==> config.mk <==
export PLATFORM = ihp-sg13g2
export DESIGN_NAME = bowling_score_engine
export DESIGN_NICKNAME = d
export VERILOG_FILES = /design/src/rtl/bowling_score_engine.sv
export SDC_FILE = /design/constraint.sdc
export NUM_CORES = 1
export LEC_CHECK = 0
export BUFFER_PORTS_ARGS = -buffer_cell sg13g2_buf_2
export CORE_MARGIN = 17
export CORE_UTILIZATION = 60
export CTS_CLUSTER_SIZE = 6
export DETAILED_ROUTE_END_ITERATION = 8
export HOLD_SLACK_MARGIN = 0.1
export PLACE_DENSITY = 0.82
export SYNTH_ARGS = -nofsm -noshare
export SYNTH_HDL_FRONTEND = slang
export SYNTH_SLANG_ARGS = --single-unit
==> constraint.sdc <==
create_clock -name clk -period 5.7 [get_ports clk]
set_input_delay 0.57 -clock clk [delete_from_list [all_inputs] [get_ports clk]]
set_output_delay 0.57 -clock clk [all_outputs]
set_load 0.01 [all_outputs]
==> src/rtl/bowling_score_engine.sv <==
// -----------------------------------------------------------------------------
// bowling_score_engine
//   Multi-player bowling scorer. Rolls arrive one at a time over a valid/ready
//   handshake; the engine keeps a running score per player, resolves strike and
//   spare bonuses as later rolls come in, tracks whose turn it is and flags the
//   end of the game.
//
// Ports
//   clk            rising-edge clock
//   reset          asynchronous active-low reset, clears all state
//   new_game       synchronous one-cycle pulse, same effect as reset; wins over
//                  a roll offered in the same cycle
//   roll_valid     roll_pins is presented
//   roll_pins      pins knocked down by the offered roll
//   roll_ready     engine can accept a roll (READY state only)
//   illegal        one-cycle pulse: offered roll exceeded the standing pins and
//                  was dropped
//   cur_player     player whose roll is expected next
//   cur_frame      frame index, 1-based
//   cur_roll       roll index within the frame (0, 1, 2)
//   pins_standing  pins up for the next roll
//   rd_player      score readout select
//   rd_score       registered score of rd_player, one-cycle latency
//   game_done      high once the last player has completed the last frame
// -----------------------------------------------------------------------------
module bowling_score_engine #(
  parameter int NUM_PLAYERS = 2,
  parameter int NUM_FRAMES  = 10,
  parameter int PIN_COUNT   = 10,
  parameter int SCORE_W     = 10,
  localparam int PW = (NUM_PLAYERS > 1) ? $clog2(NUM_PLAYERS) : 1,
  localparam int FW = $clog2(NUM_FRAMES + 1)
) (
  input  logic               clk,
  input  logic               reset,
  input  logic               new_game,
  input  logic               roll_valid,
  input  logic [3:0]         roll_pins,
  output logic               roll_ready,
  output logic               illegal,
  output logic [PW-1:0]      cur_player,
  output logic [FW-1:0]      cur_frame,
  output logic [1:0]         cur_roll,
  output logic [3:0]         pins_standing,
  input  logic [PW-1:0]      rd_player,
  output logic [SCORE_W-1:0] rd_score,
  output logic               game_done
);

  localparam logic [1:0] S_READY  = 2'd0;
  localparam logic [1:0] S_UPDATE = 2'd1;
  localparam logic [1:0] S_DONE   = 2'd2;

  localparam logic [3:0]    PIN_MAX     = 4'(PIN_COUNT);
  localparam logic [FW-1:0] LAST_FRAME  = FW'(NUM_FRAMES);
  localparam logic [PW-1:0] LAST_PLAYER = PW'(NUM_PLAYERS - 1);

  logic [1:0]         state_q, state_d;
  logic [SCORE_W-1:0] score_q [NUM_PLAYERS];
  logic [SCORE_W-1:0] score_d [NUM_PLAYERS];
  // Two bonus counters per player: each holds how many upcoming rolls still
  // score double because of an earlier strike (2) or spare (1).
  logic [1:0]         pa_q [NUM_PLAYERS];
  logic [1:0]         pa_d [NUM_PLAYERS];
  logic [1:0]         pb_q [NUM_PLAYERS];
  logic [1:0]         pb_d [NUM_PLAYERS];
  logic [PW-1:0]      cur_player_q, cur_player_d;
  logic [FW-1:0]      cur_frame_q, cur_frame_d;
  logic [1:0]         cur_roll_q, cur_roll_d;
  logic [3:0]         pins_standing_q, pins_standing_d;
  logic               mark_q, mark_d;       // last frame has earned its fill ball
  logic [3:0]         roll_q, roll_d;       // roll latched for the UPDATE cycle
  logic               illegal_q, illegal_d;
  logic [SCORE_W-1:0] rd_score_q, rd_score_d;

  // Per-roll scoring terms for the current player; only consumed in UPDATE.
  logic [1:0]         pa_cur, pb_cur, pa_dec, pb_dec, bonus, mult;
  logic [5:0]         gain;
  logic [SCORE_W:0]   sum;
  logic [SCORE_W-1:0] new_score;
  logic               is_last, clears, strike, spare, frame_end, game_end;

  always_comb begin
    pa_cur  = pa_q[cur_player_q];
    pb_cur  = pb_q[cur_player_q];
    mult    = 2'd1 + {1'b0, pa_cur != 2'd0} + {1'b0, pb_cur != 2'd0};
    gain    = {2'b00, roll_q} * {4'b0000, mult};
    sum     = {1'b0, score_q[cur_player_q]} + (SCORE_W + 1)'(gain);
    new_score = sum[SCORE_W] ? '1 : sum[SCORE_W-1:0];
    pa_dec  = (pa_cur != 2'd0) ? pa_cur - 2'd1 : 2'd0;
    pb_dec  = (pb_cur != 2'd0) ? pb_cur - 2'd1 : 2'd0;

    is_last = (cur_frame_q == LAST_FRAME);
    clears  = (roll_q == pins_standing_q);
    strike  = (cur_roll_q == 2'd0) && clears;
    spare   = (cur_roll_q == 2'd1) && clears;
    bonus   = is_last ? 2'd0 : (strike ? 2'd2 : (spare ? 2'd1 : 2'd0));

    // The last frame runs to a third ball only if a mark was made on one of
    // its first two balls.
    if (is_last) begin
      frame_end = ((cur_roll_q == 2'd1) && !mark_q && !clears) ||
                  (cur_roll_q == 2'd2);
    end else begin
      frame_end = strike || (cur_roll_q == 2'd1);
    end
    game_end = frame_end && is_last && (cur_player_q == LAST_PLAYER);
  end

  // NOTE: every *_d gets its default from *_q first so that no path through
  // the case statement leaves a variable unassigned and infers a latch.
  always_comb begin
    state_d         = state_q;
    score_d         = score_q;
    pa_d            = pa_q;
    pb_d            = pb_q;
    cur_player_d    = cur_player_q;
    cur_frame_d     = cur_frame_q;
    cur_roll_d      = cur_roll_q;
    pins_standing_d = pins_standing_q;
    mark_d          = mark_q;
    roll_d          = roll_q;
    illegal_d       = 1'b0;
    rd_score_d      = '0;
    if ({1'b0, rd_player} < (PW + 1)'(NUM_PLAYERS)) begin
      rd_score_d = score_q[rd_player];
    end

    case (state_q)
      S_READY: begin
        if (roll_valid) begin
          if (roll_pins > pins_standing_q) begin
            illegal_d = 1'b1;
          end else begin
            roll_d  = roll_pins;
            state_d = S_UPDATE;
          end
        end
      end

      S_UPDATE: begin
        score_d[cur_player_q] = new_score;
        pa_d[cur_player_q]    = pa_dec;
        pb_d[cur_player_q]    = pb_dec;
        // A new bonus goes into whichever counter is idle after this roll.
        if (bonus != 2'd0) begin
          if (pa_dec == 2'd0) pa_d[cur_player_q] = bonus;
          else                pb_d[cur_player_q] = bonus;
        end

        if (frame_end) begin
          cur_roll_d      = 2'd0;
          mark_d          = 1'b0;
          pins_standing_d = PIN_MAX;
          // Position freezes on the final frame so cur_frame never exceeds
          // NUM_FRAMES.
          if (!game_end) begin
            if (cur_player_q == LAST_PLAYER) begin
              cur_player_d = '0;
              cur_frame_d  = cur_frame_q + 1'b1;
            end else begin
              cur_player_d = cur_player_q + 1'b1;
            end
          end
        end else begin
          cur_roll_d      = cur_roll_q + 2'd1;
          mark_d          = mark_q | clears;
          // Inside the last frame a cleared rack is reset for the fill ball.
          pins_standing_d = (is_last && clears) ? PIN_MAX
                                                : pins_standing_q - roll_q;
        end
        state_d = game_end ? S_DONE : S_READY;
      end

      S_DONE: begin
        state_d = S_DONE;
      end

      default: state_d = S_READY;
    endcase

    if (new_game) begin
      state_d         = S_READY;
      for (int i = 0; i < NUM_PLAYERS; i++) begin
        score_d[i] = '0;
        pa_d[i]    = 2'd0;
        pb_d[i]    = 2'd0;
      end
      cur_player_d    = '0;
      cur_frame_d     = FW'(1);
      cur_roll_d      = 2'd0;
      pins_standing_d = PIN_MAX;
      mark_d          = 1'b0;
      roll_d          = 4'd0;
      illegal_d       = 1'b0;
      rd_score_d      = '0;
    end
  end

  // NOTE: sequential state is updated with non-blocking assignments only, so
  // every flop samples the pre-edge values regardless of statement order.
  always_ff @(posedge clk or negedge reset) begin
    if (!reset) begin
      state_q         <= S_READY;
      // NOTE: the per-player arrays are small flop banks, not RAM, so they are
      // cleared directly by reset.
      for (int i = 0; i < NUM_PLAYERS; i++) begin
        score_q[i] <= '0;
        pa_q[i]    <= 2'd0;
        pb_q[i]    <= 2'd0;
      end
      cur_player_q    <= '0;
      cur_frame_q     <= FW'(1);
      cur_roll_q      <= 2'd0;
      pins_standing_q <= PIN_MAX;
      mark_q          <= 1'b0;
      roll_q          <= 4'd0;
      illegal_q       <= 1'b0;
      rd_score_q      <= '0;
    end else begin
      state_q         <= state_d;
      score_q         <= score_d;
      pa_q            <= pa_d;
      pb_q            <= pb_d;
      cur_player_q    <= cur_player_d;
      cur_frame_q     <= cur_frame_d;
      cur_roll_q      <= cur_roll_d;
      pins_standing_q <= pins_standing_d;
      mark_q          <= mark_d;
      roll_q          <= roll_d;
      illegal_q       <= illegal_d;
      rd_score_q      <= rd_score_d;
    end
  end

  assign roll_ready    = (state_q == S_READY);
  assign game_done     = (state_q == S_DONE);
  assign illegal       = illegal_q;
  assign cur_player    = cur_player_q;
  assign cur_frame     = cur_frame_q;
  assign cur_roll      = cur_roll_q;
  assign pins_standing = pins_standing_q;
  assign rd_score      = rd_score_q;

endmodule

==> results of run 1 <==
==> cell usage in the layout (no fill, tap or decap), types with 10 or more instances in the layout <==
master and count:
dfrbpq_1 57, nand2_1 32, buf_2 32, inv_1 36, a221oi_1 10, a22oi_1 12, o21ai_1 50, and2_1 11
nor2b_1 14, xnor2_1 15, buf_1 35, nor2_1 40, nand4_1 11, nand2b_1 18, nand3_1 17, buf_8 16
a21oi_1 51, nor3_1 12
==> power by group through the flow <==
stage	Clock (mW)	Combinational, mW	Sequential [mW]
6_report	0.333	0.269	0.608
5_1_grt	0.357	0.300	0.611
4_1_cts	0.338	0.266	0.607
3_5_place_dp	0	0.263	0.613
3_3_place_gp	0	0.252	0.611
2_1_floorplan	0	0.216	0.606
==> registers in the layout, summed over array words and instances, names as in the netlist, 2 cells and up <==
name / cells
state_q: 2
pb_q: 4
cur_roll: 2
cur_frame: 4
pa_q: 4
roll_q: 4
rd_score: 10
score_q: 20
pins_standing: 4
==> logic make-up after synthesis <==
kind of cell    Yosys count  share of synthesized area, %
compound gates          134                          19.7
simple gates            182                          23.8
mux                       8                          2.13
buf+inv                  66                          8.42
flops                    57                          41.0
xor+xnor                 23                          4.91
==> final timing paths <==
path | endpoint | cells past startpoint
worst max-delay path | score_q[15] | 11
worst min-delay path | mark_q | 2
worst max register to register | score_q[15] | 11
worst min register to register | mark_q | 2
max in group asynchronous | score_q[4] | 6
min in group asynchronous | score_q[2] | 1
==> per-layer routing <==
metal	vias up	track usage (%)
Metal1	1769	-
Metal5	-	0
Metal3	169	13.4
Metal4	0	0.564
Metal2	1600	26.5
==> through the flow <==
step	setup WS [ps]	cell area, um2	hold WS, ps	cells	utilization [%]
2_1_floorplan	3830	6810	262	470	-
5_1_grt	3020	7360	311	524	68.0
6_report	3230	7360	291	524	68.0
3_3_place_gp	3440	6930	275	500	64.1
4_1_cts	3280	7360	291	524	68.0
3_5_place_dp	3290	6930	282	500	64.1
==> layout make-up <==
| cell class | instances | area [um2] |
|---|---|---|
| Clock buffer | 17 | 392 |
| Timing Repair Buffer | 67 | 544 |
| Clock inverter | 7 | 38.1 |
| Fill cell | 537 | 3460 |
| Sequential cell | 57 | 2790 |
| Multi-Input combinational cell | 347 | 3440 |
| Inverter | 29 | 158 |
==> worst max-delay path, delay by kind of cell (launching register included) <==
kind / cells / cell delay (ps)
AND/OR/NAND/NOR: 4 / 820
AO/OA/AOI/OAI: 4 / 750
buffers and inverters: 2 / 410
flip-flops: 1 / 210
multiplexers: 1 / 160
==> results.cfg, run 1 <==
[sta]
finalCriticalPeriod_ps = 2470
setup_viol = 0
period_share_pct = 43.3
tns_ps = 0
finClkSkew_ps = 4.28
relSlewSlack_pct = 83.5
drv_fanout = 1
max_freq_mhz = 405
worstMarginPinSlew_ps = 414
final_max_slew_viol_count = 0
hold_viol_final = 0
rsz0062_at_grt = no

[worst_setup_path]
max_stage_delay_ps = 430
crit_arrival_ps = 2670
critPathMaxFanout = 8
cp.required_ps = 5900
end_kind = register
ff2ff_setup_slack_ps = 3230
path_class = reg2reg
cp_slowest_cell = nand4_1
worstReg2RegStart = cur_player
critPathLaunchType = register
cp_cell_sequence = buf_1 > buf_1 > a21o_1 > nand2_1 > mux2_1 > o21ai_1 > nand2_1 > a221oi_1 > nand4_1 > and2_1 > o21ai_1
crit_start = cur_player

[finish]
antenna_cells = 0
drive_gt1_share_pct = 11.6
fin_nets = 528
area_growth_syn_to_layout_pct = 8.21

[power_and_ir_drop]
cellInternalPower_mw = 0.900
p_total_mw = 1.21
switchingPower_mw = 0.310
pwr-share-clk_pct = 27.5
vdd_drop_max_mv = 2.03
swShare_pct = 25.6
combPwrFrac_pct = 22.3
seqPwrFrac_pct = 50.2
p_leak_nw = 255
powerDensity_mw_per_mm2 = 164

[routing]
wl_metal4_um = 909
wl_metal2_um = 7090
postRouteAntennaNets = 0
top_layer_used = Metal4
drtIter0Drc = 349
routedWlPerCell_um = 25.2
vias = 3538
vias_per_cell = 6.75
wl_um = 13200
wl_metal3_um = 5180
dr.pass1.iters = 4
drc = 0

[clock_tree]
clock_latency_ps = 330
clkTransAtPathRegs_ps = 30
post_cts.repair.setup_buffers = 0
cts_hold_buf = 0
ctsResizeCount = 0
cts_tree = built
clkSinkCount = 57
clk_path_buf_depth = 2
cts_buffers = 17
cts_root_buffer = buf_4
htree_levels = 4

[grt]
track_usage_pct = 9.72
grt_pass1_wl_um = 21900
grt_pass1_vias = 3474
antenna_found_initial = 0
grt_max_degree = 17
grt_overflow = 0

[hold_path]
worstHoldStart = mark_q
hold_class = reg2reg

[floorplanning]
fp-row-count = 27
die_h_um = 141
io_pins = 33
dieWidth_um = 141
dieArea_mm2 = 0.0197
core_mm2 = 0.0108
tap_cells = 0
initial_utilization_pct = 62.9

[run_status]
status = finished with violations
violations = fanout limit

[synth]
synth_top_area_share_pct = 41.0
synth_nets = 479
yosysTopAreaCell = dfrbpq_1
synth_warnings = 1
synth_area_per_cell_um2 = 14.5
synth_seq_cells = 57
synth_area_leaders = dfrbpq_1 (41%), a21oi_1 (6.8%), o21ai_1 (6.7%)
synth.cell_area_mm2 = 0.00681
yosysUniqueCellTypes = 35
ys_seq_area_share_pct = 41.0
synthFlopType = dfrbpq_1
yosysMostFrequentCell = dfrbpq_1
synthCells = 470
synth_top_cells_by_count = dfrbpq_1 (57), a21oi_1 (51), o21ai_1 (50)

[placement]
io_buffers = 32
dpl.hpwl_um = 10200
gp_congestion = 0.481

[run]
cap_violations = 0
Note: power is estimated with default switching activity, not from simulation.
==> run 2: changes to the inputs <==
--- a/config.mk
+++ b/config.mk
@@ -7,11 +7,11 @@
 export LEC_CHECK = 0
 export BUFFER_PORTS_ARGS = -buffer_cell sg13g2_buf_2
 export CORE_MARGIN = 17
-export CORE_UTILIZATION = 60
+export CORE_UTILIZATION = 55
 export CTS_CLUSTER_SIZE = 6
 export DETAILED_ROUTE_END_ITERATION = 8
 export HOLD_SLACK_MARGIN = 0.1
-export PLACE_DENSITY = 0.82
+export PLACE_DENSITY = 0.79
 export SYNTH_ARGS = -nofsm -noshare
 export SYNTH_HDL_FRONTEND = slang
 export SYNTH_SLANG_ARGS = --single-unit
==> constraint.sdc (replaced) <==
create_clock -name clk -period 2.1 [get_ports clk]
set_input_delay 0.21 -clock clk [delete_from_list [all_inputs] [get_ports clk]]
set_output_delay 0.21 -clock clk [all_outputs]
set_load 0.01 [all_outputs]
==> run 2 against run 1 <==
The flow still finishes with violations (fanout limit). Utilization is 1.9 points lower. Clock power grew to 2.7 times the previous value. Largest power group unchanged. Die area is 6.9% higher. Power grew to 2.8 times the previous value.
==> results.cfg, run 2 (same netlist as run 1, synthesis figures left out) <==
[routing]
postRouteAntennaNets = 0
wl_um = 12900
vias_per_cell = 6.55
routedWlPerCell_um = 23.0
drc = 0
vias = 3679
drtIter0Drc = 302
dr.pass1.iters = 5

[sta]
whs_ps = 297
relSlewSlack_pct = 85.9
max_freq_mhz = 495
period_share_pct = 96.3
hold_viol_final = 0
worstMarginPinSlew_ps = 354
drv_fanout = 1
finalCriticalPeriod_ps = 2020
setup_ws_ps = 78.0
setup_viol = 0
finClkSkew_ps = 4.19
final_max_slew_viol_count = 0

[grt]
track_usage_pct = 8.32
antenna_found_initial = 0
busiest_layer = Metal2
grt_overflow = 0
grt_pass1_vias = 3459
global_route.usage.metal4_pct = 0
grt_max_degree = 17
use_metal2_pct = 22.0
grt_pass1_wl_um = 20900
use_metal3_pct = 12.5

[finish]
drive_gt1_share_pct = 13.2
largest_reg_flops = 20
fin_cells = 562
layout_common_cells = buf_1 (58), dfrbpq_1 (55), a21oi_1 (50), o21ai_1 (50), nor2_1 (39)
area_growth_syn_to_layout_pct = 14.1
fin_nets = 566
final_common_cell = buf_1
antenna_cells = 0
final_core_util_pct = 66.2
regMostFlops = score_q

[clock_tree]
clkSinkCount = 57
cts_root_buffer = buf_4
clock_latency_ps = 330
clk_path_buf_depth = 2
cts_tree = built
htree_levels = 4
clkTransAtPathRegs_ps = 30
cts_buffers = 17

[worst_setup_path]
end_kind = register
cp.required_ps = 2280
critical-path-top-delay-family = compound AO/OA/AOI/OAI gates
cp_cell_sequence = buf_4 > a21oi_2 > buf_8 > o21ai_1 > a221oi_1 > xnor2_1 > a221oi_1 > o21ai_1 > buf_1 > and3_1 > o21ai_1 > a221oi_1
crit_start = cur_player
crit_arrival_ps = 2200
critPathMaxFanout = 8
max_stage_delay_ps = 240
worstReg2RegStart = cur_player
critPathLaunchType = register
cp_slowest_cell = a221oi_1
crit_buf_inv = 3
path_class = reg2reg

[run]
cap_violations = 0

[power_and_ir_drop]
p_total_mw = 3.39
cellInternalPower_mw = 2.52
vdd_drop_max_mv = 4.95
p_leak_nw = 292
combPwrFrac_pct = 24.5
pwr-share-clk_pct = 26.6
switchingPower_mw = 0.865
powerDensity_mw_per_mm2 = 436
swShare_pct = 25.6
seqPwrFrac_pct = 48.9

[run_status]
violations = fanout limit
status = finished with violations

[placement]
place_ws_ps = -68.6
dpl.hpwl_um = 9760
place_inst = 513
gp_congestion = 0.491
io_buffers = 32

[hold_path]
worstHoldStart = mark_q
hold_class = reg2reg

[floorplanning]
die_h_um = 145
tap_cells = 0
dieArea_mm2 = 0.0211
dieWidth_um = 145
initial_utilization_pct = 58.0
fp-row-count = 28
core_mm2 = 0.0117
io_pins = 33
==> run 2: worst min-delay path, delay by kind of cell (launching register included) <==
kind | cells | cell delay (ps)
AO/OA/AOI/OAI | 2 | 80
flip-flops | 1 | 180
==> run 2: final cells by class <==
class	instances	area, um2
fill	601	3970
multi-input combinational	347	3450
sequential	57	2800
timing repair buffer	105	931
clock buffer	17	392
inverter	29	158
clock inverter	7	38.1
==> run 2: repair_timing <==
item	in CTS	in global routing
hold buffers	7	1
gates cloned	0	0
setup buffers	2	15
endpoints found under the hold margin	10	2
setup endpoints to repair	13	20
pin swaps	2	8
gates resized for setup	1	12
==> run 2: final timing paths <==
path                       depth (start not counted)     endpoint  slack (ps)
max                                               12   score_q[0]          80
max in group asynchronous                          4   score_q[5]        1070
min in group asynchronous                          2  score_q[13]         510
min reg2reg                                        2       mark_q         300
max reg2reg                                       12   score_q[0]          80
min                                                2       mark_q         300
==> run 2: metal layers <==
layer / share of wire (%) / routed length, um
Metal2: 52 / 6690
Metal4: 5.9 / 762
Metal5: 0.12 / 16
Metal3: 42 / 5450
==> run 2: stage by stage <==
step	area, um2	TNS (ps)
2_1_floorplan	6810	0
3_3_place_gp	7030	0
6_report	7770	0
3_5_place_dp	7030	-226
4_1_cts	7600	0
5_1_grt	7770	-115
==> run 2: power by group through the flow <==
stage | Sequential (mW) | Combinational (mW) | Clock, mW
3_5_place_dp | 1.67 | 0.733 | 0
5_1_grt | 1.66 | 0.904 | 0.968
2_1_floorplan | 1.65 | 0.587 | 0
4_1_cts | 1.65 | 0.745 | 0.917
3_3_place_gp | 1.66 | 0.711 | 0
6_report | 1.66 | 0.830 | 0.901
==> run 3: changes to the inputs <==
--- a/config.mk
+++ b/config.mk
@@ -6,7 +6,7 @@
 export NUM_CORES = 1
 export LEC_CHECK = 0
 export BUFFER_PORTS_ARGS = -buffer_cell sg13g2_buf_2
-export CORE_MARGIN = 17
+export CORE_MARGIN = 22
 export CORE_UTILIZATION = 55
 export CTS_CLUSTER_SIZE = 6
 export DETAILED_ROUTE_END_ITERATION = 8
==> run 3 against run 2 <==
The run still ends with fanout limit unresolved. Clock skew rose by 4.2 ps. Largest cell class unchanged. Combinational power fell by 6.5%. First-iteration DRC count shrank 22%. Design area down 1.4%. Die area is 14% higher. Utilization fell by 3.2 points. Critical path type unchanged. Sequential power about the same. Clock power about the same.
==> results.cfg, run 3 (same netlist as run 1, synthesis figures left out) <==
[finish]
fin_cells = 551
fin_nets = 555
largest_reg_flops = 20
antenna_cells = 0
layout_common_cells = dfrbpq_1 (56), a21oi_1 (50), o21ai_1 (50)
regMostFlops = score_q
final_common_cell = dfrbpq_1
area_growth_syn_to_layout_pct = 12.5
drive_gt1_share_pct = 13.4

[sta]
relSlewSlack_pct = 85.3
tns_ps = 0
drv_fanout = 1
finalCriticalPeriod_ps = 2010
hold_viol_final = 0
finClkSkew_ps = 8.40
max_freq_mhz = 497
period_share_pct = 95.9
setup_viol = 0
worstMarginPinSlew_ps = 369
final_max_slew_viol_count = 0

[hold_path]
hold_class = in2async

[clock_tree]
clkTransAtPathRegs_ps = 30
cts_root_buffer = buf_4
cts_buffers = 17
htree_levels = 4
clk_path_buf_depth = 2
clkSinkCount = 57
cts_tree = built
clock_latency_ps = 340

[routing]
routedWlPerCell_um = 24.2
wl_um = 13300
dr.pass1.iters = 4
postRouteAntennaNets = 0
vias = 3624
drtIter0Drc = 235
vias_per_cell = 6.58
drc = 0

[worst_setup_path]
end_kind = register
critPathMaxFanout = 8
max_stage_delay_ps = 220
crit_arrival_ps = 2220
critPathLaunchType = register
cp.required_ps = 2310
critical-path-top-delay-family = simple AND/OR/NAND/NOR gates
cp_slowest_cell = dfrbpq_2
crit_buf_inv = 3
path_class = reg2reg
cp_cell_sequence = buf_2 > a21o_2 > nor2_1 > nand4_1 > nand3b_1 > nor2_1 > a221oi_1 > buf_2 > buf_1 > nand3_1 > xor2_1 > o21ai_1

[grt]
grt_max_degree = 17
antenna_found_initial = 0
grt_overflow = 0
grt_pass1_vias = 3382
track_usage_pct = 7.54
grt_pass1_wl_um = 20800

[floorplanning]
fp-row-count = 29
core_mm2 = 0.0122
dieArea_mm2 = 0.0241
initial_utilization_pct = 56.0
die_h_um = 155
io_pins = 33
tap_cells = 0
dieWidth_um = 155

[power_and_ir_drop]
vdd_drop_max_mv = 3.54
p_leak_nw = 322
powerDensity_mw_per_mm2 = 436

[placement]
io_buffers = 32
dpl.hpwl_um = 9990
place_inst = 508
gp_congestion = 0.485

[run]
cap_violations = 0

[run_status]
violations = fanout limit
status = finished with violations
-- run 3: what timing repair did --
action	CTS	global route
hold endpoints to repair	6	0
cloned	0	0
setup buffers	4	8
hold buffers	7	0
setup endpoints to repair	3	20
gates resized for setup	0	6
pin swaps	2	7
-- run 3: final cells by class --
cell class / instances / area (um2)
timing repair buffer: 94 / 826
clock buffer: 17 / 392
sequential: 57 / 2790
fill: 625 / 4500
inverter: 29 / 158
clock inverter: 7 / 38.1
multi-input combinational: 347 / 3450
-- run 3: metal layers --
layer / share of wire, % / routed length (um) / vias to the layer above / global-route usage [%]
Metal1: - / - / 1827 / -
Metal2: 55 / 7260 / 1639 / 20.6
Metal3: 40 / 5340 / 158 / 10.7
Metal4: 5.3 / 702 / 0 / 0.211
Metal5: 0 / 0 / - / 0
-- run 3: power by group --
group	internal (mW)	switching, mW	total (mW)
clock network	0.583	0.319	0.902
registers	1.59	0.0732	1.66
logic	0.310	0.465	0.776
-- run 3: per-stage QoR --
step | hold slack, ps | area (um2) | util (%) | total power, mW | setup slack, ps
finish | 122 | 7660 | 63.0 | 3.34 | 86.4
global route | 107 | 7660 | 63.0 | 3.48 | -71.8
CTS | 107 | 7580 | 62.3 | 3.31 | 24.7
detailed placement | 279 | 7000 | 57.6 | 2.39 | -53.6
global placement | 275 | 7000 | 57.6 | 2.36 | 71.1
floorplan | 262 | 6810 | - | 2.23 | 227
-- run 3: worst paths after layout --
| path | startpoint | to | slack [ps] | cells past startpoint |
|---|---|---|---|---|
| worst max register to register | cur_player | score_q[16] | 90 | 12 |
| worst max-delay path | cur_player | score_q[16] | 90 | 12 |
| max in group asynchronous | reset | rd_score[5] | 1440 | 3 |
| worst min-delay path | reset | pins_standing[3] | 120 | 1 |
| worst min register to register | mark_q | mark_q | 290 | 2 |
| min in group clk | new_game | cur_roll[0] | 180 | 4 |
-- run 3: worst reg2reg max path: stages (launching register included) --
cell      delay [ps]
dfrbpq_2         220
buf_2            130
a21o_2           190
nor2_1           190
nand4_1          180
nand3b_1         140
nor2_1            80
a221oi_1         170
buf_2            130
buf_1             90
nand3_1          140
xor2_1           140
o21ai_1           80
